The PDK used here is ASAP7 with modified .lib files: the timing, capacitance and power values were changed, while the .lef, .gds and wire RC files are unchanged. All results below are for the modified .lib, and differ from what the original PDK gives.

**src/rtl/mem_port_arbiter.sv**
```systemverilog
// -----------------------------------------------------------------------------
// mem_port_arbiter
//   Shares one single-ported, word-addressed synchronous memory between the
//   fetch (IF) stage and the load/store (MEM) stage of a pipeline.
//   Grants at most one access per cycle, tags every read with its owner, and
//   routes returning read data to the owner MEM_LAT cycles after issue.
//   Fetch responses that are still in flight are dropped when i_flush is high.
//
//   Optional feature: define MEM_ARB_STARVE_EN to add a starvation guard that
//   forces a fetch grant after STARVE_LIMIT consecutive fetch losses to data.
//   Without the macro, data always has strict priority.
//
// Ports
//   clk, rst                       clock (rising edge), synchronous active-high reset
//   i_req/i_addr/i_flush           fetch request, byte address, flush of in-flight fetches
//   i_ready/i_rvalid/i_rdata       fetch grant (comb), response valid, response data
//   d_req/d_we/d_addr/d_wdata      data request, store flag, byte address, store data
//   d_ready/d_rvalid/d_rdata       data grant (comb), load response valid, load data
//   m_en/m_we/m_addr/m_wdata       memory strobe, write enable, word address, write data
//   m_rdata                        memory read data, MEM_LAT cycles after a read strobe
// -----------------------------------------------------------------------------
module mem_port_arbiter #(
  parameter int ADDR_W       = 8,
  parameter int MEM_LAT      = 1,
  parameter int STARVE_LIMIT = 3
) (
  input  logic              clk,
  input  logic              rst,
  input  logic              i_req,
  input  logic [31:0]       i_addr,
  input  logic              i_flush,
  output logic              i_ready,
  output logic              i_rvalid,
  output logic [31:0]       i_rdata,
  input  logic              d_req,
  input  logic              d_we,
  input  logic [31:0]       d_addr,
  input  logic [31:0]       d_wdata,
  output logic              d_ready,
  output logic              d_rvalid,
  output logic [31:0]       d_rdata,
  output logic              m_en,
  output logic              m_we,
  output logic [ADDR_W-1:0] m_addr,
  output logic [31:0]       m_wdata,
  input  logic [31:0]       m_rdata
);

  // Tag pipe: one {valid, owner} entry per cycle of memory latency.
  // Owner bit 1 = fetch, 0 = data. Index MEM_LAT-1 lines up with m_rdata.
  logic [MEM_LAT-1:0] tag_vld_q, tag_vld_d;
  logic [MEM_LAT-1:0] tag_own_q, tag_own_d;
  logic [31:0]        i_rdata_q, i_rdata_d;
  logic [31:0]        d_rdata_q, d_rdata_d;
  logic               force_fetch_s;
  logic               unused_s;

`ifdef MEM_ARB_STARVE_EN
  localparam logic [1:0] STARVE_LIM = 2'(STARVE_LIMIT);

  logic [1:0] starve_cnt_q, starve_cnt_d;

  // Fetch overrides data once it has lost STARVE_LIMIT times in a row.
  always_comb begin
    force_fetch_s = 1'b0;
    if (!rst && i_req && !i_flush && (starve_cnt_q >= STARVE_LIM)) begin
      force_fetch_s = 1'b1;
    end else begin
      force_fetch_s = 1'b0;
    end
  end

  // Saturating count of consecutive fetch losses to a data grant.
  always_comb begin
    starve_cnt_d = starve_cnt_q;
    if (!i_req || i_flush || i_ready) begin
      starve_cnt_d = 2'd0;
    end else if (d_ready && (starve_cnt_q != 2'd3)) begin
      starve_cnt_d = starve_cnt_q + 2'd1;
    end else begin
      starve_cnt_d = starve_cnt_q;
    end
  end

  // Starvation counter register.
  always_ff @(posedge clk) begin
    if (rst) begin
      starve_cnt_q <= 2'd0;
    end else begin
      starve_cnt_q <= starve_cnt_d;
    end
  end

  assign unused_s = ^{i_addr[31:ADDR_W+2], i_addr[1:0], d_addr[31:ADDR_W+2], d_addr[1:0]};
`else
  assign force_fetch_s = 1'b0;
  assign unused_s = ^{i_addr[31:ADDR_W+2], i_addr[1:0], d_addr[31:ADDR_W+2], d_addr[1:0],
                      2'(STARVE_LIMIT)};
`endif

  // Same-cycle grant: data wins unless the starvation guard forces fetch;
  // a fetch is never granted during a flush.
  always_comb begin
    i_ready = 1'b0;
    d_ready = 1'b0;
    if (rst) begin
      i_ready = 1'b0;
      d_ready = 1'b0;
    end else if (force_fetch_s) begin
      i_ready = 1'b1;
      d_ready = 1'b0;
    end else begin
      d_ready = d_req;
      i_ready = i_req & ~d_req & ~i_flush;
    end
  end

  // Memory-side request mux driven from the winner; idle drives zeros.
  always_comb begin
    m_en    = 1'b0;
    m_we    = 1'b0;
    m_addr  = '0;
    m_wdata = 32'd0;
    if (d_ready) begin
      m_en    = 1'b1;
      m_we    = d_we;
      m_addr  = d_addr[ADDR_W+1:2];
      m_wdata = d_wdata;
    end else if (i_ready) begin
      m_en    = 1'b1;
      m_we    = 1'b0;
      m_addr  = i_addr[ADDR_W+1:2];
      m_wdata = 32'd0;
    end else begin
      m_en    = 1'b0;
    end
  end

  // Tag pipe advance. Only reads push a valid entry; a flush kills every
  // fetch entry as it moves (stage 0 never holds a fetch during a flush).
  always_comb begin
    tag_vld_d    = '0;
    tag_own_d    = '0;
    tag_vld_d[0] = (d_ready & ~d_we) | i_ready;
    tag_own_d[0] = i_ready;
    for (int k = 1; k < MEM_LAT; k++) begin
      tag_vld_d[k] = tag_vld_q[k-1] & ~(i_flush & tag_own_q[k-1]);
      tag_own_d[k] = tag_own_q[k-1];
    end
  end

  // Response steering at the pipe tail; the tail entry is suppressed
  // combinationally when a flush or reset arrives in the delivery cycle.
  always_comb begin
    i_rvalid = 1'b0;
    d_rvalid = 1'b0;
    if (rst) begin
      i_rvalid = 1'b0;
      d_rvalid = 1'b0;
    end else begin
      i_rvalid = tag_vld_q[MEM_LAT-1] & tag_own_q[MEM_LAT-1] & ~i_flush;
      d_rvalid = tag_vld_q[MEM_LAT-1] & ~tag_own_q[MEM_LAT-1];
    end
    i_rdata   = i_rvalid ? m_rdata : i_rdata_q;
    d_rdata   = d_rvalid ? m_rdata : d_rdata_q;
    i_rdata_d = i_rdata;
    d_rdata_d = d_rdata;
  end

  // Tag pipe and read-data hold registers.
  always_ff @(posedge clk) begin
    if (rst) begin
      tag_vld_q <= '0;
      tag_own_q <= '0;
      i_rdata_q <= 32'd0;
      d_rdata_q <= 32'd0;
    end else begin
      tag_vld_q <= tag_vld_d;
      tag_own_q <= tag_own_d;
      i_rdata_q <= i_rdata_d;
      d_rdata_q <= d_rdata_d;
    end
  end

endmodule

```
**config.mk**
```make
export PLATFORM = asap7
export DESIGN_NAME = mem_port_arbiter
export DESIGN_NICKNAME = d
export VERILOG_FILES = /design/src/rtl/mem_port_arbiter.sv
export SDC_FILE = /design/constraint.sdc
export NUM_CORES = 1
export LEC_CHECK = 0
export ABC_AREA = 0
export BUFFER_PORTS_ARGS = -buffer_cell BUFx4_ASAP7_75t_R
export CAP_MARGIN = 10
export CORE_ASPECT_RATIO = 0.7
export CORE_UTILIZATION = 43
export CORNER = TC
export DETAILED_ROUTE_END_ITERATION = 12
export HOLD_SLACK_MARGIN = 5.0
export PLACE_DENSITY = 0.86
export RECOVER_POWER = 25
export SETUP_SLACK_MARGIN = 10.0
export SYNTH_ARGS = -nofsm -noshare
export SYNTH_HDL_FRONTEND = slang
export SYNTH_SLANG_ARGS = --single-unit
export TC_NLDM_LIB_FILES = /design/modified/asap7sc7p5t_AO_RVT_TT_nldm_211120.lib /design/modified/asap7sc7p5t_INVBUF_RVT_TT_nldm_220122.lib /design/modified/asap7sc7p5t_OA_RVT_TT_nldm_211120.lib /design/modified/asap7sc7p5t_SIMPLE_RVT_TT_nldm_211120.lib /design/modified/asap7sc7p5t_SEQ_RVT_TT_nldm_220123.lib
```
**constraint.sdc**
```tcl
# times in ps, capacitances in fF
create_clock -name clk -period 168 [get_ports clk]
set_input_delay 16.8 -clock clk [delete_from_list [all_inputs] [get_ports clk]]
set_output_delay 16.8 -clock clk [all_outputs]
set_load 0.5 [all_outputs]
```
**asap7_excerpts/config.mk**
```make
# From asap7/config.mk (excerpt)
# The design's config.mk overrides what is set with ?=.
export DONT_USE_CELLS          = *x1p*_ASAP7* *xp*_ASAP7*
export DONT_USE_CELLS          += SDF* ICG*
export PLACE_DENSITY ?= 0.60
export MIN_ROUTING_LAYER       ?= M2
export MIN_CLK_ROUTING_LAYER   ?= M4
export MAX_ROUTING_LAYER       ?= M7
```
**asap7_excerpts/tech.lef**
```lef
# From asap7/lef/asap7_tech_1x_201209.lef (excerpt)
LAYER M2
  TYPE ROUTING ;
  DIRECTION HORIZONTAL ;
  WIDTH 0.018 ;
  PITCH 0.045 0.036 ;
END M2
LAYER M3
  TYPE ROUTING ;
  DIRECTION VERTICAL ;
  PITCH 0.036 ;
  WIDTH 0.018 ;
END M3
LAYER M4
  TYPE ROUTING ;
  DIRECTION HORIZONTAL ;
  PITCH 0.048 ;
  WIDTH 0.024 ;
END M4
LAYER M5
  TYPE ROUTING ;
  DIRECTION VERTICAL ;
  PITCH 0.048 ;
  WIDTH 0.024 ;
END M5
LAYER M6
  TYPE ROUTING ;
  DIRECTION HORIZONTAL ;
  PITCH 0.064 ;
  WIDTH 0.032 ;
END M6
LAYER M7
  TYPE ROUTING ;
  DIRECTION VERTICAL ;
  PITCH 0.064 ;
  WIDTH 0.032 ;
  TYPE ROUTING ;
  DIRECTION VERTICAL ;
END M7
# From asap7/lef/asap7sc7p5t_28_R_1x_220121a.lef (excerpt)
SITE asap7sc7p5t
  CLASS CORE ;
  SIZE 0.054 BY 0.270 ;
END asap7sc7p5t
```
**asap7_excerpts/setRC.tcl**
```tcl
# From asap7/setRC.tcl (excerpt)
# kohm/um and fF/um, for estimates until the routed wires are extracted.
set_layer_rc -layer M2 -resistance 4.62311E-02 -capacitance 1.84542E-01
set_layer_rc -layer M3 -resistance 3.63251E-02 -capacitance 1.53955E-01
set_layer_rc -layer M4 -resistance 2.03083E-02 -capacitance 1.89434E-01
set_layer_rc -layer M5 -resistance 1.93005E-02 -capacitance 1.71593E-01
set_layer_rc -layer M6 -resistance 1.18619E-02 -capacitance 1.76146E-01
set_layer_rc -layer M7 -resistance 1.25311E-02 -capacitance 1.47030E-01
set_wire_rc -signal -resistance 3.23151E-02 -capacitance 1.73323E-01
set_wire_rc -clock -resistance 5.13971E-02 -capacitance 1.44549E-01
```
**asap7_excerpts/modified/cells.lib**
```liberty
/* modified .lib (not the original values) */
/* Excerpt of the modified library that the flow read. Cells: for some kinds of gate, the type with
   the most total area after synthesis of run 1. It also covers part of the worst setup path after
   synthesis of run 1. Delay tables are given for some arcs of that path, cut to the rows and
   columns near its slews and loads. Further tables are examples, with their first few index points
   only. All files have the units and conditions of the first. Everything else is left out. */
/* /design/modified/asap7sc7p5t_AO_RVT_TT_nldm_211120.lib (modified) */
library (asap7sc7p5t_AO_RVT_TT_nldm_211120) {
  delay_model : table_lookup;
  capacitive_load_unit (1,ff);
  leakage_power_unit : "1pW";
  time_unit : "1ps";
  voltage_unit : "1V";
  nom_voltage : 0.7;
  lu_table_template (delay_template_7x7_x1) {
    variable_1 : input_net_transition;
    variable_2 : total_output_net_capacitance;
  }
  power_lut_template (power_template_7x7_x1) {
    variable_1 : input_transition_time;
    variable_2 : total_output_net_capacitance;
  }
  cell (AO21x2_ASAP7_75t_R) {
    area : 0.10206;
    leakage_power () {
      value : 98.6294;
    }
    pin (Y) {
      direction : output;
      function : "(A1 * A2) + (B)";
      max_capacitance : 92.16;
      timing () {
        related_pin : "A2";
        timing_sense : positive_unate;
        timing_type : combinational;
        cell_rise (delay_template_7x7_x1) {
          index_1 ("5, 10, 20");
          index_2 ("1.44, 2.88, 5.76");
          values ( \
            "22.5011, 26.572, 33.6189", \
            "24.2567, 28.3189, 35.3745", \
            "27.611, 31.7342, 38.7681" \
          );
        }
      }
      internal_power () {
        related_pin : "B";
        when : "(!A1 * !A2)";
        rise_power (power_template_7x7_x1) {
          index_1 ("5, 10");
          index_2 ("1.44, 2.88, 5.76");
          values ( \
            "0.192657, 0.202247, 0.210836", \
            "0.188548, 0.19769, 0.206681" \
          );
        }
      }
    }
    pin (A1) {
      direction : input;
      capacitance : 0.712114;
      rise_capacitance : 0.712114;
      fall_capacitance : 0.70242;
    }
    pin (A2) {
      direction : input;
      capacitance : 0.731904;
      rise_capacitance : 0.731904;
      fall_capacitance : 0.731389;
    }
    pin (B) {
      direction : input;
      capacitance : 0.732731;
      rise_capacitance : 0.723464;
      fall_capacitance : 0.732731;
    }
  }
}
/* /design/modified/asap7sc7p5t_INVBUF_RVT_TT_nldm_220122.lib (modified) */
library (asap7sc7p5t_INVBUF_RVT_TT_nldm_211120) {
  lu_table_template (delay_template_7x7_x1) {
    variable_1 : input_net_transition;
    variable_2 : total_output_net_capacitance;
  }
  cell (BUFx12f_ASAP7_75t_R) {
    area : 0.26244;
    pin (Y) {
      direction : output;
      function : "A";
      max_capacitance : 368.64;
      timing () {
        related_pin : "A";
        timing_sense : positive_unate;
        timing_type : combinational;
        cell_rise (delay_template_7x7_x1) {
          index_1 ("10, 20, 40");
          index_2 ("5.76, 11.52, 23.04");
          values ( \
            "12.7207, 14.6603, 18.0364", \
            "15.1455, 17.0757, 20.4542", \
            "18.7965, 20.7768, 24.2236" \
          );
        }
      }
    }
    pin (A) {
      direction : input;
      capacitance : 2.46002;
      rise_capacitance : 2.46002;
      fall_capacitance : 2.45848;
    }
  }
  cell (BUFx2_ASAP7_75t_R) {
    area : 0.0729;
    leakage_power () {
      value : 54.5704;
    }
    pin (Y) {
      direction : output;
      function : "A";
      max_capacitance : 92.16;
    }
    pin (A) {
      direction : input;
      capacitance : 0.560993;
      rise_capacitance : 0.560993;
      fall_capacitance : 0.560941;
    }
  }
  cell (INVx1_ASAP7_75t_R) {
    area : 0.04374;
    leakage_power () {
      value : 30.1837;
    }
    pin (Y) {
      direction : output;
      function : "!A";
      max_capacitance : 46.08;
    }
    pin (A) {
      direction : input;
      capacitance : 0.595131;
      rise_capacitance : 0.595131;
      fall_capacitance : 0.594861;
    }
  }
  cell (INVx2_ASAP7_75t_R) {
    area : 0.05832;
    pin (Y) {
      direction : output;
      function : "!A";
      max_capacitance : 92.16;
      timing () {
        related_pin : "A";
        timing_sense : negative_unate;
        timing_type : combinational;
        cell_rise (delay_template_7x7_x1) {
          index_1 ("20, 40, 80");
          index_2 ("2.88, 5.76, 11.52");
          values ( \
            "11.4108, 16.001, 24.7269", \
            "15.4643, 21.4146, 30.4922", \
            "20.9768, 29.3372, 41.4791" \
          );
        }
      }
    }
    pin (A) {
      direction : input;
      capacitance : 1.1451;
      rise_capacitance : 1.1451;
      fall_capacitance : 1.14395;
    }
  }
}
/* /design/modified/asap7sc7p5t_OA_RVT_TT_nldm_211120.lib (modified) */
library (asap7sc7p5t_OA_RVT_TT_nldm_211120) {
  lu_table_template (delay_template_7x7_x1) {
    variable_1 : input_net_transition;
    variable_2 : total_output_net_capacitance;
  }
  cell (OA21x2_ASAP7_75t_R) {
    area : 0.10206;
    leakage_power () {
      value : 140.479;
    }
    pin (Y) {
      direction : output;
      function : "(A1 * B) + (A2 * B)";
      max_capacitance : 92.16;
      timing () {
        related_pin : "A1";
        timing_sense : positive_unate;
        timing_type : combinational;
        cell_rise (delay_template_7x7_x1) {
          index_1 ("5, 10, 20");
          index_2 ("1.44, 2.88");
          values ( \
            "29.4489, 34.5978", \
            "31.5722, 36.7177", \
            "36.1939, 41.2612" \
          );
        }
      }
    }
    pin (A1) {
      direction : input;
      capacitance : 0.549137;
      rise_capacitance : 0.541674;
      fall_capacitance : 0.549137;
    }
    pin (A2) {
      direction : input;
      capacitance : 0.579042;
      rise_capacitance : 0.578085;
      fall_capacitance : 0.579042;
    }
    pin (B) {
      direction : input;
      capacitance : 0.566927;
      rise_capacitance : 0.566927;
      fall_capacitance : 0.55946;
    }
  }
}
/* /design/modified/asap7sc7p5t_SIMPLE_RVT_TT_nldm_211120.lib (modified) */
library (asap7sc7p5t_SIMPLE_RVT_TT_nldm_211120) {
  lu_table_template (delay_template_7x7_x1) {
    variable_1 : input_net_transition;
    variable_2 : total_output_net_capacitance;
  }
  power_lut_template (power_template_7x7_x1) {
    variable_1 : input_transition_time;
    variable_2 : total_output_net_capacitance;
  }
  cell (AND3x1_ASAP7_75t_R) {
    area : 0.08748;
    leakage_power () {
      value : 75.57;
    }
    pin (Y) {
      direction : output;
      function : "(A * B * C)";
      max_capacitance : 46.08;
      timing () {
        related_pin : "A";
        timing_sense : positive_unate;
        timing_type : combinational;
        cell_rise (delay_template_7x7_x1) {
          index_1 ("5, 10, 20");
          index_2 ("0.72, 1.44, 2.88");
          values ( \
            "16.8655, 19.7779, 24.7587", \
            "17.8632, 20.8121, 25.7357", \
            "20.0701, 22.9342, 27.9063" \
          );
        }
      }
      internal_power () {
        related_pin : "C";
        rise_power (power_template_7x7_x1) {
          index_1 ("5, 10, 20");
          index_2 ("0.72, 1.44, 2.88");
          values ( \
            "0.195184, 0.203698, 0.21285", \
            "0.188766, 0.19689, 0.206096", \
            "0.179303, 0.186674, 0.191247" \
          );
        }
      }
    }
    pin (A) {
      direction : input;
      capacitance : 0.55437;
      rise_capacitance : 0.553756;
      fall_capacitance : 0.55437;
    }
    pin (B) {
      direction : input;
      capacitance : 0.519834;
      rise_capacitance : 0.519834;
      fall_capacitance : 0.508635;
    }
    pin (C) {
      direction : input;
      capacitance : 0.519153;
      rise_capacitance : 0.519153;
      fall_capacitance : 0.50692;
    }
  }
  cell (NAND2x1_ASAP7_75t_R) {
    area : 0.08748;
    leakage_power () {
      value : 38.3189;
    }
    pin (Y) {
      direction : output;
      function : "(!A) + (!B)";
      max_capacitance : 46.08;
      timing () {
        related_pin : "A";
        timing_sense : negative_unate;
        timing_type : combinational;
        cell_rise (delay_template_7x7_x1) {
          index_1 ("5, 10");
          index_2 ("0.72, 1.44");
          values ( \
            "10.9997, 14.1418", \
            "12.818, 16.0632" \
          );
        }
      }
    }
    pin (A) {
      direction : input;
      capacitance : 1.29714;
      rise_capacitance : 1.29714;
      fall_capacitance : 1.2497;
    }
    pin (B) {
      direction : input;
      capacitance : 1.29733;
      rise_capacitance : 1.29538;
      fall_capacitance : 1.29733;
    }
  }
  cell (NOR2x1_ASAP7_75t_R) {
    area : 0.08748;
    leakage_power () {
      value : 41.0314;
    }
    pin (Y) {
      direction : output;
      function : "(!A * !B)";
      max_capacitance : 46.08;
      timing () {
        related_pin : "A";
        timing_sense : negative_unate;
        timing_type : combinational;
        cell_rise (delay_template_7x7_x1) {
          index_1 ("5, 10");
          index_2 ("0.72, 1.44");
          values ( \
            "7.59685, 9.89336", \
            "8.8276, 11.1422" \
          );
        }
      }
    }
    pin (A) {
      direction : input;
      capacitance : 1.22166;
      rise_capacitance : 1.17577;
      fall_capacitance : 1.22166;
    }
    pin (B) {
      direction : input;
      capacitance : 1.24096;
      rise_capacitance : 1.24096;
      fall_capacitance : 1.23795;
    }
  }
  cell (OR4x1_ASAP7_75t_R) {
    area : 0.10206;
    leakage_power () {
      value : 52.4079;
    }
    pin (Y) {
      direction : output;
      function : "(A) + (B) + (C) + (D)";
      max_capacitance : 46.08;
      timing () {
        related_pin : "B";
        timing_sense : positive_unate;
        timing_type : combinational;
        cell_fall (delay_template_7x7_x1) {
          index_1 ("5, 10");
          index_2 ("2.88, 5.76, 11.52");
          values ( \
            "32.8635, 40.9175, 55.2974", \
            "33.6012, 41.658, 56.0551" \
          );
        }
      }
    }
    pin (A) {
      direction : input;
      capacitance : 0.780989;
      rise_capacitance : 0.780989;
      fall_capacitance : 0.776172;
    }
    pin (B) {
      direction : input;
      capacitance : 0.72293;
      rise_capacitance : 0.708807;
      fall_capacitance : 0.72293;
    }
    pin (C) {
      direction : input;
      capacitance : 0.717588;
      rise_capacitance : 0.703508;
      fall_capacitance : 0.717588;
    }
    pin (D) {
      direction : input;
      capacitance : 0.743074;
      rise_capacitance : 0.726778;
      fall_capacitance : 0.743074;
    }
  }
}
/* /design/modified/asap7sc7p5t_SEQ_RVT_TT_nldm_220123.lib (modified) */
library (asap7sc7p5t_SEQ_RVT_TT_nldm_220123) {
  lu_table_template (delay_template_7x7) {
    variable_1 : input_net_transition;
    variable_2 : total_output_net_capacitance;
  }
  power_lut_template (passive_power_template_7x1) {
    variable_1 : input_transition_time;
  }
  cell (DFFHQNx1_ASAP7_75t_R) {
    area : 0.2916;
    leakage_power () {
      value : 163.113;
    }
    pin (QN) {
      direction : output;
      function : "IQN";
      max_capacitance : 46.08;
      timing () {
        related_pin : "CLK";
        timing_sense : non_unate;
        timing_type : rising_edge;
        cell_fall (delay_template_7x7) {
          index_1 ("5, 10");
          index_2 ("0.72, 1.44");
          values ( \
            "42.2187, 47.0851", \
            "43.8358, 48.7008" \
          );
        }
      }
    }
    pin (CLK) {
      direction : input;
      capacitance : 0.50322;
      rise_capacitance : 0.502935;
      fall_capacitance : 0.50322;
      internal_power () {
        when : "(!D * !QN)";
        fall_power (passive_power_template_7x1) {
          index_1 ("5, 10, 20");
          values ( \
            "0.786157, 0.781455, 0.773373" \
          );
        }
      }
    }
    pin (D) {
      direction : input;
      capacitance : 0.592351;
      rise_capacitance : 0.592351;
      fall_capacitance : 0.589048;
    }
    ff (IQN,IQNN) {
      clocked_on : "CLK";
      next_state : "!D";
    }
  }
}
```
(results with the modified .lib)
Yosys cells after proc, flatten, opt, wreduce, memory -nomap -nowiden

Cells that the tools add are included.

Bits in registers: 66
Input port bits: 134
Output and inout bits: 110
Logic and storage cells: 27

Muxes and demuxes: 12
Bitwise logic cells: 11

Operators by type and width:

| operator           | number |
|---|---|
| two-way mux 32 bit | 3 |
| two-way mux 8 bit  | 2 |
| two-way mux 1 bit  | 7 |
| AND 1 bit          | 6 |
| inverter 1 bit     | 4 |
| bitwise OR 1 bit   | 1 |

Logic depth before layout (Yosys ltp)

Gate-level depths: netlist of run 1.

Depth after elaboration: 6
Depth in mapped cells: 6
Gate-level depth less buffers: 3

Worst setup path after synthesis of run 1

Ideal clock, no wire load.

Kind: register -> register
Start point: reg tag_vld_q
End point: reg i_rdata_q[0]
Path buffers: 3
Data required time: 150.5 ps
Stages on the path, launching flop included: 7
Path slack: -14.6 ps
Clock period less this slack: 182.6 ps
Library setup time: 17.5 ps
Data arrival time: 165.1 ps
Path through: DFFHQNx1 > BUFx6f > OR4x1 > INVx2 > BUFx12f > BUFx12f > AO21x2

Longest elaborated chain between the ends: 4

Ends and longest elaborated chain:

| element                  | RTL line | RTL |
|---|---|---|
| start: declaration       | 51       | `logic [MEM_LAT-1:0] tag_vld_q, tag_vld_d;` |
| start signal: assignment | 178      | `tag_vld_q <= tag_vld_d;` |
| AND 1 bit (2 in a row)   | 161      | `i_rvalid = tag_vld_q[MEM_LAT-1] & tag_own_q[MEM_LAT-1] & ~i_flush;` |
| two-way mux 1 bit        | 157      | `if (rst) begin` |
| two-way mux 32 bit       | 164      | `i_rdata = i_rvalid ? m_rdata : i_rdata_q;` |
| end signal: assignment   | 180      | `i_rdata_q <= i_rdata_d;` |
| end: declaration         | 53       | `logic [31:0] i_rdata_q, i_rdata_d;` |

No other way between the ends.
A chain may end at the register's enable or synchronous reset.

Worst setup path in the final report of run 1

Start point: reg tag_vld_q
End point: out i_rdata[31]

Longest elaborated chain between the ends: 4

Ends and longest elaborated chain:

| element                | RTL line | RTL |
|---|---|---|
| AND 1 bit (2 in a row) | 161      |  |
| two-way mux 1 bit      | 157      |  |
| two-way mux 32 bit     | 164      |  |
| end: declaration       | 34       | `output logic [31:0] i_rdata,` |

No other way between the ends.

Cells and area after synthesis of run 1, for the excerpt's cell types

Instances and area:

| library cell                 | number | area of all instances (µm²) |
|---|---|---|
| DFFHQNx1                     | 66     | 19.246 |
| AND3x1                       | 67     | 5.861 |
| AO21x2                       | 49     | 5.001 |
| OA21x2                       | 41     | 4.184 |
| OR4x1                        | 33     | 3.368 |
| BUFx2                        | 41     | 2.989 |
| INVx1                        | 68     | 2.974 |
| BUFx12f                      | 6      | 1.575 |
| NAND2x1                      | 1      | 0.087 |
| NOR2x1                       | 1      | 0.087 |
| INVx2                        | 1      | 0.058 |
| types not in the excerpt (8) | 143    | 13.632 |
| total                        | 517    | 59.064 |

Cell delays on the worst setup path before layout of run 1

Ideal clock, no wire load.

Kind: register -> register
Clock arrival at the launching flip-flop: 0.0 ps

Arc by arc:

| library cell | arc       | transitions  | slew at the input (ps) | fanout | load (fF) | cell delay (ps) | arrival at the output (ps) |
|---|---|---|---|---|---|---|---|
| DFFHQNx1     | CLK to QN | rise to fall | 0.0                    | 1      | 1.26      | 44.3            | 44.3 |
| BUFx6f       | A to Y    | fall to fall | 21.8                   | 8      | 6.27      | 18.3            | 62.5 |
| OR4x1        | B to Y    | fall to fall | 9.0                    | 6      | 4.12      | 36.9            | 99.5 |
| INVx2        | A to Y    | fall to rise | 26.7                   | 2      | 3.12      | 13.2            | 112.7 |
| BUFx12f      | A to Y    | rise to rise | 15.4                   | 10     | 15.95     | 17.3            | 129.9 |
| BUFx12f      | A to Y    | rise to rise | 13.2                   | 10     | 7.32      | 14.0            | 143.9 |
| AO21x2       | A2 to Y   | rise to rise | 8.0                    | 1      | 0.59      | 21.2            | 165.1 |

Data arrival time: 165.1 ps
Data required time: 150.5 ps
Path slack: -14.6 ps

(results with the modified .lib)
==> results of run 1 <==
-- power by group --
part           internal [mW]  total [mW]  switching (mW)
logic                  0.324       0.447           0.123
registers              0.668       0.672         0.00451
clock network          0.362       0.543           0.181
total                   1.35        1.66           0.309
-- area by class of cell --
cell class	count	share of cell area, %
Multi-Input combinational cell	328	36.17
Sequential cell	66	21.71
Clock buffer	13	2.188
Timing Repair Buffer	283	33.66
Clock inverter	3	0.2632
Tap cell	72	2.369
Inverter	70	3.635
-- worst register-to-register path: cells and delay by family, from the launching register on --
| family | cells | stage delay, ps |
|---|---|---|
| compound gates | 1 | 40 |
| buf+inv | 6 | 93 |
| flops | 1 | 53 |
| simple gates | 1 | 25 |
-- worst max-delay path by stage --
stage | startpoint | endpoint | depth (start not counted)
2_1_floorplan | tag_vld_q | i_rdata_q[0] | 6
3_3_place_gp | tag_vld_q | d_rdata[27] | 5
3_5_place_dp | tag_vld_q | d_rdata[17] | 5
4_1_cts | tag_vld_q | i_rdata[31] | 5
5_1_grt | tag_own_q | d_rdata[5] | 6
6_report | tag_vld_q | i_rdata[31] | 5
-- cells in the mapped netlist --
cell and count:
AND2x2_ASAP7_75t_R 42, INVx2_ASAP7_75t_R 1, INVx1_ASAP7_75t_R 68, AO21x1_ASAP7_75t_R 48
OA211x2_ASAP7_75t_R 32, BUFx2_ASAP7_75t_R 41, AND4x1_ASAP7_75t_R 10, NAND2x1_ASAP7_75t_R 1
OR3x1_ASAP7_75t_R 1, BUFx12f_ASAP7_75t_R 6, INVx3_ASAP7_75t_R 1, DFFHQNx1_ASAP7_75t_R 66
OA21x2_ASAP7_75t_R 41, AND3x1_ASAP7_75t_R 67, NOR2x1_ASAP7_75t_R 1, OR4x1_ASAP7_75t_R 33
BUFx6f_ASAP7_75t_R 1, BUFx3_ASAP7_75t_R 8, AO21x2_ASAP7_75t_R 49
-- routing by layer --
| metal | vias to the layer above | wire, um | global-route usage [%] |
|---|---|---|---|
| M1 | 2272 | - | - |
| M2 | 2996 | 645 | 24.45 |
| M3 | 495 | 788 | 21.58 |
| M4 | 118 | 271 | 6.198 |
| M5 | 0 | 104 | 2.965 |
| M6 | 0 | 0 | 0 |
| M7 | - | 0 | 0 |
-- metrics by stage --
| stage | TNS, ps | setup WS [ps] | cells |
|---|---|---|---|
| final | -8124 | -75.11 | 835 |
| after detailed placement | -3028 | -32.84 | 766 |
| after floorplan | -866.4 | -14.57 | 517 |
| after CTS | -7143 | -76.52 | 829 |
| after global placement | -2565 | -27.51 | 766 |
| after global routing | -8981 | -81.45 | 835 |
-- flip-flops by register name (all words and copies together) (netlist names) --
| register | cells |
|---|---|
| tag_own_q | 1 |
| d_rdata_q | 32 |
| i_rdata_q | 32 |
| tag_vld_q | 1 |
-- cell families (layout without fill, tap and decap cells) --
logic type,after synthesis,after routing
DFF,66,66
and+or+nand+nor,155,158
AOI/OAI and AO/OA,170,170
buffers and inverters,126,369
-- repair_timing --
item	CTS	global route
hold buffers	34	0
resized for setup	52	14
setup buffers	4	4
pin swaps	8	21
cloned	10	2
endpoints found under the hold margin	33	0
setup endpoints to repair	168	167
==> impl_summary.txt, run 1 <==
----------------------------------------------------
[Final layout]
  Most common cell after layout, fill and taps aside ... BUFx4_ASAP7_75t_R
  Fraction of final layout cells sized beyond drive strength 1 ... 62.12%
  Footprint of the multi-input gates ... 32.06 sq um
  Number of nets in the layout ... 892
  Most frequent cells in the layout ... BUFx4_ASAP7_75t_R, AND3x1_ASAP7_75t_R, DFFHQNx1_ASAP7_75t_R
  Diode count ... 0
  Utilization after layout ... 65.45%
  Filler Cells Inserted ... 726
  Sequential Area ... 19.25 sq um
  Cell area after layout ... 88.63 sq um
  Synth-to-layout area growth ... 50.06%

[Synthesis]
  Leading post-synthesis cells by cell area ... DFFHQNx1_ASAP7_75t_R, AND3x1_ASAP7_75t_R, AO21x2_ASAP7_75t_R
  Mean area per synthesized cell ... 0.1142 sq um
  Area fraction of the dominant cell type after synthesis ... 32.58%
  Synthesized-area fraction occupied by ao, oa, aoi and oai cells ... 28.98%
  Simple-Gate Fraction of Synth Area ... 24.02%
  Dominant combinational cell family by area after synthesis ... compound AO/OA/AOI/OAI gates
  Flip-flop and latch count after synthesis ... 66
  Cell taking the most area after synthesis ... DFFHQNx1_ASAP7_75t_R
  XOR/XNOR Fraction of Synth Area ... 0%
  Part of the Yosys area used for sequential elements ... 32.58%
  Number of distinct library cells after synthesis ... 19
  Fraction of the mapped netlist area in adder cells ... 0%
  Cell area after technology mapping ... 59.06 sq um
  Total of warnings raised by yosys ... 1
  Synthesized netlist cell count ... 517
  Net Count, Synth ... 651

[Detailed routing]
  Average vias per placed instance ... 7.043
  Average detailed-routed wire length per instance ... 2.165 um
  Count of routing violations after the opening detailed-route iteration ... 169
  Count of nets left with antenna violations after detail routing ... 0
  DR vias ... 5881
  First-pass iteration count of the detailed router ... 4
  Sum of routed wire length over all layers ... 1.808 mm
  DRC viols ... 0

[Die]
  Row cnt ... 36
  Boundary pin count ... 244
  Placeable Area ... 135.4 sq um
  Height of the die ... 11.81 um
  Die outline area ... 189.0 sq um
  Horizontal die dimension ... 16.01 um
  Initial Utilization ... 43.62%

[Placed design]
  Number of port buffers ... 195
  RePlAce Congestion ... 0.5867
  DPL Wire Length ... 1.242 mm
  Total placed instance area ... 80.02 sq um

[Setup path]
  Crit path arrival time ... 226 ps
  Slowest stage cell on the critical path ... DFFHQNx1_ASAP7_75t_R
  FF-to-FF setup slack ... -54 ps
  Maximum single-stage delay on the critical path ... 52 ps
  Count of buffering cells on the critical path with inverters included ... 2
  Reg-to-reg startpoint ... tag_vld_q
  Capturing point of the worst reg2reg path ... d_rdata_q[3]
  Required arrival time at the worst endpoint ... 151 ps
  Number of cells on the worst reg-to-reg path ... 8
  Cell-by-cell trace of the critical path ... OR4x2 > BUFx6f > AND2x2 > AO21x2 > BUFx4
  CP endpoint kind ... primary output
  Maximum fanout count along the critical path ... 12
  Type of the worst setup path ... reg -> out
  Kind of cell adding the most delay to the critical path ... simple AND/OR/NAND/NOR gates
  Worst Setup Start Kind ... register

[Pwr]
  Total chip power ... 1.662 mW
  Power Density ... 18760 nW/um^2
  Static Leak ... 59.95 nW
  Largest vdd supply drop ... 0.007356 V

[Timing]
  Pins over their slew limit ... 0
  Final critical-path setup slack ... -75.11 ps
  Achievable Freq ... 4.113 GHz
  Count of final hold-check violations ... 0
  Clock period minus final worst setup slack ... 243.1 ps
  Share of the clock period used by the worst path ... 144.7%
  Final setup vio count ... 173
  Minimum hold slack ... 10.81 ps
  Worst-margin pin slew ... 55.29 ps
  Unrepaired setup endpoints after global routing ... yes
  Worst rel slew slack ... 82.72%
  Setup Skew ... 1.733 ps

[Clocking]
  Root cell of the clock tree ... BUFx4_ASAP7_75t_R
  Total clock sinks ... 66
  Clock H-tree levels ... 3
  Clock buffers created by TritonCTS ... 9
  Clock latency on the worst-skew pair ... 45 ps
  CTS clock-pin slew for the worst setup and hold paths ... 19 ps
  Buffers from clock root to sink, at most ... 2
  Clock tree from TritonCTS ... done

[Outcome]
  Violated checks ... negative setup slack
  Status ... complete, but fails checks

[Hold path]
  Hold path start ... m_rdata[21]
  Terminating pin of the worst hold path ... i_rdata_q[21]
  Number of cells on the worst hold path ... 3
  Hold crit path type ... in -> reg

[Global route]
  Number of global-route vias before repair ... 5708
  First-pass GRT wire length ... 2.766 mm
  Leftover overflow at the end of global routing ... 0
  Largest net degree at the start of global routing ... 58
  Overall Global Routing Usage ... 11.27%

[Flow run]
  Number of max-cap violations ... 0

----------------------------------------------------
(Power assumes the default switching activity.)
==> inputs of run 2 (changes only) <==
--- a/config.mk
+++ b/config.mk
@@ -13,7 +13,7 @@
 export CORNER = TC
 export DETAILED_ROUTE_END_ITERATION = 12
 export HOLD_SLACK_MARGIN = 5.0
-export PLACE_DENSITY = 0.86
+export PLACE_DENSITY_LB_ADDON = 0.12
 export RECOVER_POWER = 25
 export SETUP_SLACK_MARGIN = 10.0
 export SYNTH_ARGS = -nofsm -noshare
(results with the modified .lib)
==> impl_summary.txt, run 2 (synthesis results as in run 1) <==
----------------------------------------------------
[Global route]
  Leftover overflow at the end of global routing ... 0
  Overall Global Routing Usage ... 11.31%
  Number of global-route vias before repair ... 5638
  Largest net degree at the start of global routing ... 34
  First-pass GRT wire length ... 2.763 mm

[Setup path]
  Slowest stage cell on the critical path ... DFFHQNx1_ASAP7_75t_R
  Reg-to-reg startpoint ... tag_vld_q
  Capturing point of the worst reg2reg path ... d_rdata_q[29]
  Required arrival time at the worst endpoint ... 151 ps
  Count of buffering cells on the critical path with inverters included ... 2
  Crit path arrival time ... 227 ps
  Worst Setup Start Kind ... register
  Maximum single-stage delay on the critical path ... 52 ps
  Maximum fanout count along the critical path ... 11
  Cell-by-cell trace of the critical path ... OR4x2 > BUFx6f > AND2x2 > AO21x2 > BUFx4
  Number of cells on the worst reg-to-reg path ... 9
  Kind of cell adding the most delay to the critical path ... simple AND/OR/NAND/NOR gates
  Type of the worst setup path ... reg -> out
  CP endpoint kind ... primary output
  FF-to-FF setup slack ... -45 ps

[Clocking]
  CTS clock-pin slew for the worst setup and hold paths ... 17 ps
  Clock latency on the worst-skew pair ... 46 ps
  Root cell of the clock tree ... BUFx4_ASAP7_75t_R
  Clock H-tree levels ... 3
  Clock tree from TritonCTS ... done
  Clock buffers created by TritonCTS ... 9
  Total clock sinks ... 66
  Buffers from clock root to sink, at most ... 2

[Placed design]
  DPL Wire Length ... 1.309 mm
  Cell count after placement ... 777
  Number of port buffers ... 195
  RePlAce Congestion ... 0.5651
  Placement-stage worst setup slack ... -31.67 ps

[Detailed routing]
  Sum of routed wire length over all layers ... 1.813 mm
  Count of routing violations after the opening detailed-route iteration ... 139
  Count of nets left with antenna violations after detail routing ... 0
  Wire length on M3 ... 771 um
  Wire length on M4 ... 258 um
  DRC viols ... 0
  DR vias ... 5890
  Average vias per placed instance ... 6.970
  Sum of routed wire segments on M2 ... 677 um
  Average detailed-routed wire length per instance ... 2.146 um
  First-pass iteration count of the detailed router ... 3

[Die]
  Boundary pin count ... 244
  Height of the die ... 11.81 um
  Placeable Area ... 135.4 sq um
  Horizontal die dimension ... 16.01 um
  Row cnt ... 36
  Initial Utilization ... 43.62%
  Die outline area ... 189.0 sq um

[Hold path]
  Terminating pin of the worst hold path ... tag_own_q
  Hold path start ... i_req
  Hold crit path type ... in -> reg
  Number of cells on the worst hold path ... 3

[Pwr]
  Power Density ... 16880 nW/um^2
  Total chip power ... 1.507 mW
  Largest vdd supply drop ... 0.005206 V
  Static Leak ... 60.75 nW

[Timing]
  Clock period minus final worst setup slack ... 244.2 ps
  Count of final hold-check violations ... 0
  Pins over their slew limit ... 0
  Achievable Freq ... 4.096 GHz
  Setup Skew ... 2.687 ps
  Final critical-path setup slack ... -76.16 ps
  Share of the clock period used by the worst path ... 145.3%
  Final setup vio count ... 172
  Worst-margin pin slew ... 80.28 ps
  Unrepaired setup endpoints after global routing ... yes
  Worst rel slew slack ... 74.91%
  Final total negative setup slack ... -7733 ps

[Final layout]
  Regs by FF count ... d_rdata_q (32), i_rdata_q (32)
  Diode count ... 0
  Number of nets in the layout ... 902
  Most common cell after layout, fill and taps aside ... BUFx4_ASAP7_75t_R
  Fraction of final layout cells sized beyond drive strength 1 ... 62.74%
  Post-route non-filler standard cell count ... 845
  Most frequent cells in the layout ... BUFx4_ASAP7_75t_R, AND3x1_ASAP7_75t_R, DFFHQNx1_ASAP7_75t_R
  Synth-to-layout area growth ... 51.10%

[Outcome]
  Violated checks ... negative setup slack
  Status ... complete, but fails checks

[Flow run]
  Number of max-cap violations ... 0

----------------------------------------------------
## run 2: cell types whose count changed in the layout (fill, tap and decap cells not counted), moves of 2 or more
cell / change
BUFx4f_ASAP7_75t_R: +31
BUFx4_ASAP7_75t_R: -30
BUFx3_ASAP7_75t_R: +11
AND3x4_ASAP7_75t_R: -3
BUFx24_ASAP7_75t_R: -2
BUFx6f_ASAP7_75t_R: +2
INVx4_ASAP7_75t_R: +2
## run 2: final cells by class
cell class | instances | area, sq um
timing repair buffer | 296 | 31.71
tap | 72 | 2.100
fill | 725 | 46.17
sequential | 66 | 19.25
inverter | 70 | 3.193
clock buffer | 11 | 1.064
multi-input combinational | 325 | 31.51
clock inverter | 5 | 0.4228
## run 2: per-stage QoR
| stage | cell area, sq um | hold WS, ps | utilization [%] |
|---|---|---|---|
| floorplan | 59.60 | 27.03 | - |
| global placement | 80.98 | 44.79 | 59.80 |
| detailed placement | 80.98 | 45.51 | 59.80 |
| CTS | 88.38 | 5.918 | 65.27 |
| global route | 89.24 | 6.420 | 65.90 |
| finish | 89.24 | 8.051 | 65.90 |
## run 2: where the power goes
| part | internal, mW | switching, mW |
|---|---|---|
| registers | 0.668 | 0.00446 |
| logic | 0.329 | 0.127 |
| clock network | 0.193 | 0.185 |
## run 2: metal layers
metal  vias to the layer above  GRT usage (%)  part of all wire (%)
M1                        2286              -                     -
M2                        3003          24.76                    37
M3                         480          20.79                    43
M4                         121          6.443                    14
M5                           0          3.634                   5.8
M6                           0              0                     0
M7                           -              0                     0
## run 2: timing repair
item | CTS | global route
setup buffers | 7 | 2
pin swaps | 43 | 42
hold buffers | 33 | 0
gates resized for setup | 78 | 19
gates cloned | 6 | 5
endpoints found under the hold margin | 33 | 0
setup endpoints to repair | 171 | 170
## run 2: worst register-to-register path: cells and delay by family, from the launching register on
kind	cells	stage delay [ps]
AO/OA/AOI/OAI	1	37
AND/OR/NAND/NOR	1	15
buffers and inverters	7	96
flip-flops	1	53
## run 2: worst max path at each step
stage | startpoint | endpoint | slack (ps) | cells past startpoint
4_1_cts | tag_vld_q | i_rdata[27] | -77 | 5
3_3_place_gp | tag_vld_q | d_rdata_q[28] | -28 | 6
3_5_place_dp | tag_vld_q | d_rdata_q[2] | -32 | 6
6_report | tag_vld_q | i_rdata[27] | -76 | 5
2_1_floorplan | tag_vld_q | i_rdata_q[0] | -15 | 6
5_1_grt | tag_vld_q | i_rdata[27] | -81 | 5
==> inputs of run 3 (changes only) <==
--- a/config.mk
+++ b/config.mk
@@ -5,11 +5,11 @@
 export SDC_FILE = /design/constraint.sdc
 export NUM_CORES = 1
 export LEC_CHECK = 0
-export ABC_AREA = 0
+export ABC_AREA = 1
 export BUFFER_PORTS_ARGS = -buffer_cell BUFx4_ASAP7_75t_R
 export CAP_MARGIN = 10
 export CORE_ASPECT_RATIO = 0.7
-export CORE_UTILIZATION = 43
+export CORE_UTILIZATION = 44
 export CORNER = TC
 export DETAILED_ROUTE_END_ITERATION = 12
 export HOLD_SLACK_MARGIN = 5.0
(results with the modified .lib)
==> impl_summary.txt, run 3 <==
----------------------------------------------------
[Placed design]
  DPL Wire Length ... 1.224 mm
  Number of port buffers ... 195
  Placement-stage worst setup slack ... -27.66 ps
  RePlAce Congestion ... 0.5505

[Global route]
  Number of global-route vias before repair ... 5772
  Leftover overflow at the end of global routing ... 0
  Largest net degree at the start of global routing ... 50
  Overall Global Routing Usage ... 10.73%
  First-pass GRT wire length ... 2.733 mm

[Final layout]
  Most frequent cells in the layout ... BUFx4_ASAP7_75t_R, BUFx3_ASAP7_75t_R, INVx1_ASAP7_75t_R
  Number of nets in the layout ... 1001
  Diode count ... 0
  Fraction of final layout cells sized beyond drive strength 1 ... 56.08%
  Utilization after layout ... 74.85%
  Synth-to-layout area growth ... 67.70%
  Regs by FF count ... d_rdata_q (32), i_rdata_q (32)
  Most common cell after layout, fill and taps aside ... BUFx4_ASAP7_75t_R
  Filler Cells Inserted ... 730

[Setup path]
  Worst setup path endpoint ... i_rdata[4]
  Critical path launch point ... tag_vld_q
  Capturing point of the worst reg2reg path ... i_rdata_q[3]
  CP endpoint kind ... primary output
  Required arrival time at the worst endpoint ... 151 ps
  Worst Setup Start Kind ... register
  Maximum fanout count along the critical path ... 7
  Crit path arrival time ... 212 ps
  FF-to-FF setup slack ... -6 ps
  Number of cells on the worst reg-to-reg path ... 7
  Reg-to-reg startpoint ... tag_vld_q
  Type of the worst setup path ... reg -> out

[Synthesis]
  Total of warnings raised by yosys ... 1
  Part of the Yosys area used for sequential elements ... 30.05%
  Cell taking the most area after synthesis ... DFFHQNx1_ASAP7_75t_R
  Most common cell in the netlist ... NOR2x1_ASAP7_75t_R
  Top_reg_cell synth ... DFFHQNx1_ASAP7_75t_R
  Cell area after technology mapping ... 64.05 sq um
  Net Count, Synth ... 674
  Mean area per synthesized cell ... 0.1186 sq um
  Area fraction of the dominant cell type after synthesis ... 30.05%
  Synthesized netlist cell count ... 540
  Number of distinct library cells after synthesis ... 13
  Flip-flop and latch count after synthesis ... 66
  Share of flip-flops with an asynchronous set or reset ... 0%
  Most instantiated cells after synthesis ... NOR2x1_ASAP7_75t_R, AND3x1_ASAP7_75t_R, INVx1_ASAP7_75t_R
  Leading post-synthesis cells by cell area ... DFFHQNx1_ASAP7_75t_R, NOR3x1_ASAP7_75t_R, NOR2x1_ASAP7_75t_R

[Timing]
  Final critical-path setup slack ... -60.53 ps
  Unrepaired setup endpoints after global routing ... yes
  Count of final hold-check violations ... 0
  Final setup vio count ... 126
  Share of the clock period used by the worst path ... 136.0%
  Setup Skew ... 2.177 ps
  Worst-margin pin slew ... 133.1 ps
  Achievable Freq ... 4.376 GHz
  Final total negative setup slack ... -3777 ps
  Worst rel slew slack ... 58.40%
  Clock period minus final worst setup slack ... 228.5 ps
  Pins over their slew limit ... 0

[Detailed routing]
  DR vias ... 5577
  DRC viols ... 0
  Count of nets left with antenna violations after detail routing ... 0
  Count of routing violations after the opening detailed-route iteration ... 54
  First-pass iteration count of the detailed router ... 4
  Average detailed-routed wire length per instance ... 1.793 um
  Average vias per placed instance ... 5.895
  Sum of routed wire length over all layers ... 1.696 mm

[Pwr]
  Power Density ... 14320 nW/um^2
  Static Leak ... 65.35 nW
  Largest vdd supply drop ... 0.006011 V

[Hold path]
  Number of cells on the worst hold path ... 4
  Hold crit path type ... in -> reg
  Hold path start ... d_req

[Outcome]
  Violated checks ... negative setup slack
  Status ... complete, but fails checks

[Clocking]
  Clock tree from TritonCTS ... done
  Clock buffers created by TritonCTS ... 9
  Root cell of the clock tree ... BUFx4_ASAP7_75t_R
  Buffers from clock root to sink, at most ... 2
  Clock latency on the worst-skew pair ... 46 ps
  Clock H-tree levels ... 3
  Total clock sinks ... 66
  CTS clock-pin slew for the worst setup and hold paths ... 17 ps

[Die]
  Placeable Area ... 143.5 sq um
  Initial Utilization ... 44.64%
  Die outline area ... 198.6 sq um
  Boundary pin count ... 244
  Row cnt ... 37
  Height of the die ... 12.09 um
  Horizontal die dimension ... 16.42 um

[Flow run]
  Number of max-cap violations ... 0

----------------------------------------------------
==> run 3: how the worst min path moves through the flow <==
stage	end	slack, ps
3_3_place_gp	tag_own_q	39
2_1_floorplan	tag_own_q	18
6_report	tag_own_q	9
4_1_cts	tag_own_q	7
3_5_place_dp	tag_own_q	39
5_1_grt	tag_own_q	8
==> run 3: area by class of cell <==
class	count	area (sq um)	share of cell area [%]
Timing Repair Buffer	352	37.60	35.01
Clock buffer	11	1.108	1.032
Inverter	106	4.666	4.344
Tap cell	74	2.158	2.009
Sequential cell	66	19.25	17.92
Clock inverter	5	0.4082	0.3801
Multi-Input combinational cell	332	42.22	39.31
==> run 3: report_power, final <==
group / switching (mW) / total (mW) / leakage, nW / internal, mW
Clock: 0.187 / 0.387 / 0.783 / 0.200
Sequential: 0.00381 / 0.668 / 10.3 / 0.664
Combinational: 0.168 / 0.484 / 54.2 / 0.316
Total: 0.359 / 1.54 / 65.3 / 1.18
==> run 3: timing repair <==
item,in CTS,in global routing
resized for setup,130,33
cloned,8,1
hold buffers,5,0
hold endpoints to repair,2,0
setup buffers,29,20
setup endpoints to repair,169,166
pin swaps,15,15
==> run 3: metal layers <==
metal | vias up | global-route usage (%) | wire length (um)
M5 | 0 | 3.962 | 103
M1 | 2308 | - | -
M4 | 114 | 6.247 | 213
M3 | 345 | 20.31 | 761
M7 | - | 0 | 0
M2 | 2810 | 22.41 | 618
M6 | 0 | 0 | 0
==> run 3: logic make-up (layout without fill, tap and decap cells) <==
| kind of cell | Yosys count | count (layout) | synth area share [%] |
|---|---|---|---|
| buffers and inverters | 143 | 474 | 13.61 |
| and+or+nand+nor | 331 | 332 | 56.34 |
| DFF | 66 | 66 | 30.05 |
==> run 3: stage by stage <==
step                      total power, mW  hold WS [ps]  cells  area, sq um
after CTS                           1.541         7.000    940        105.9
after global placement              1.116         38.73    886        93.87
after detailed placement            1.119         38.93    886        93.87
after floorplan                    0.9064         17.65    540        65.22
final                               1.539         9.432    946        107.4
after global routing                1.574         8.019    946        107.4
==> run 3: critical path, stage by stage (launching register included) <==
cell and delay (ps):
DFFHQNx1_ASAP7_75t_R 50, BUFx3_ASAP7_75t_R 18, NOR2x2_ASAP7_75t_R 10, AND2x6_ASAP7_75t_R 26
BUFx12f_ASAP7_75t_R 18, NOR2x2_ASAP7_75t_R 11, NOR2x1_ASAP7_75t_R 12, BUFx4f_ASAP7_75t_R 13
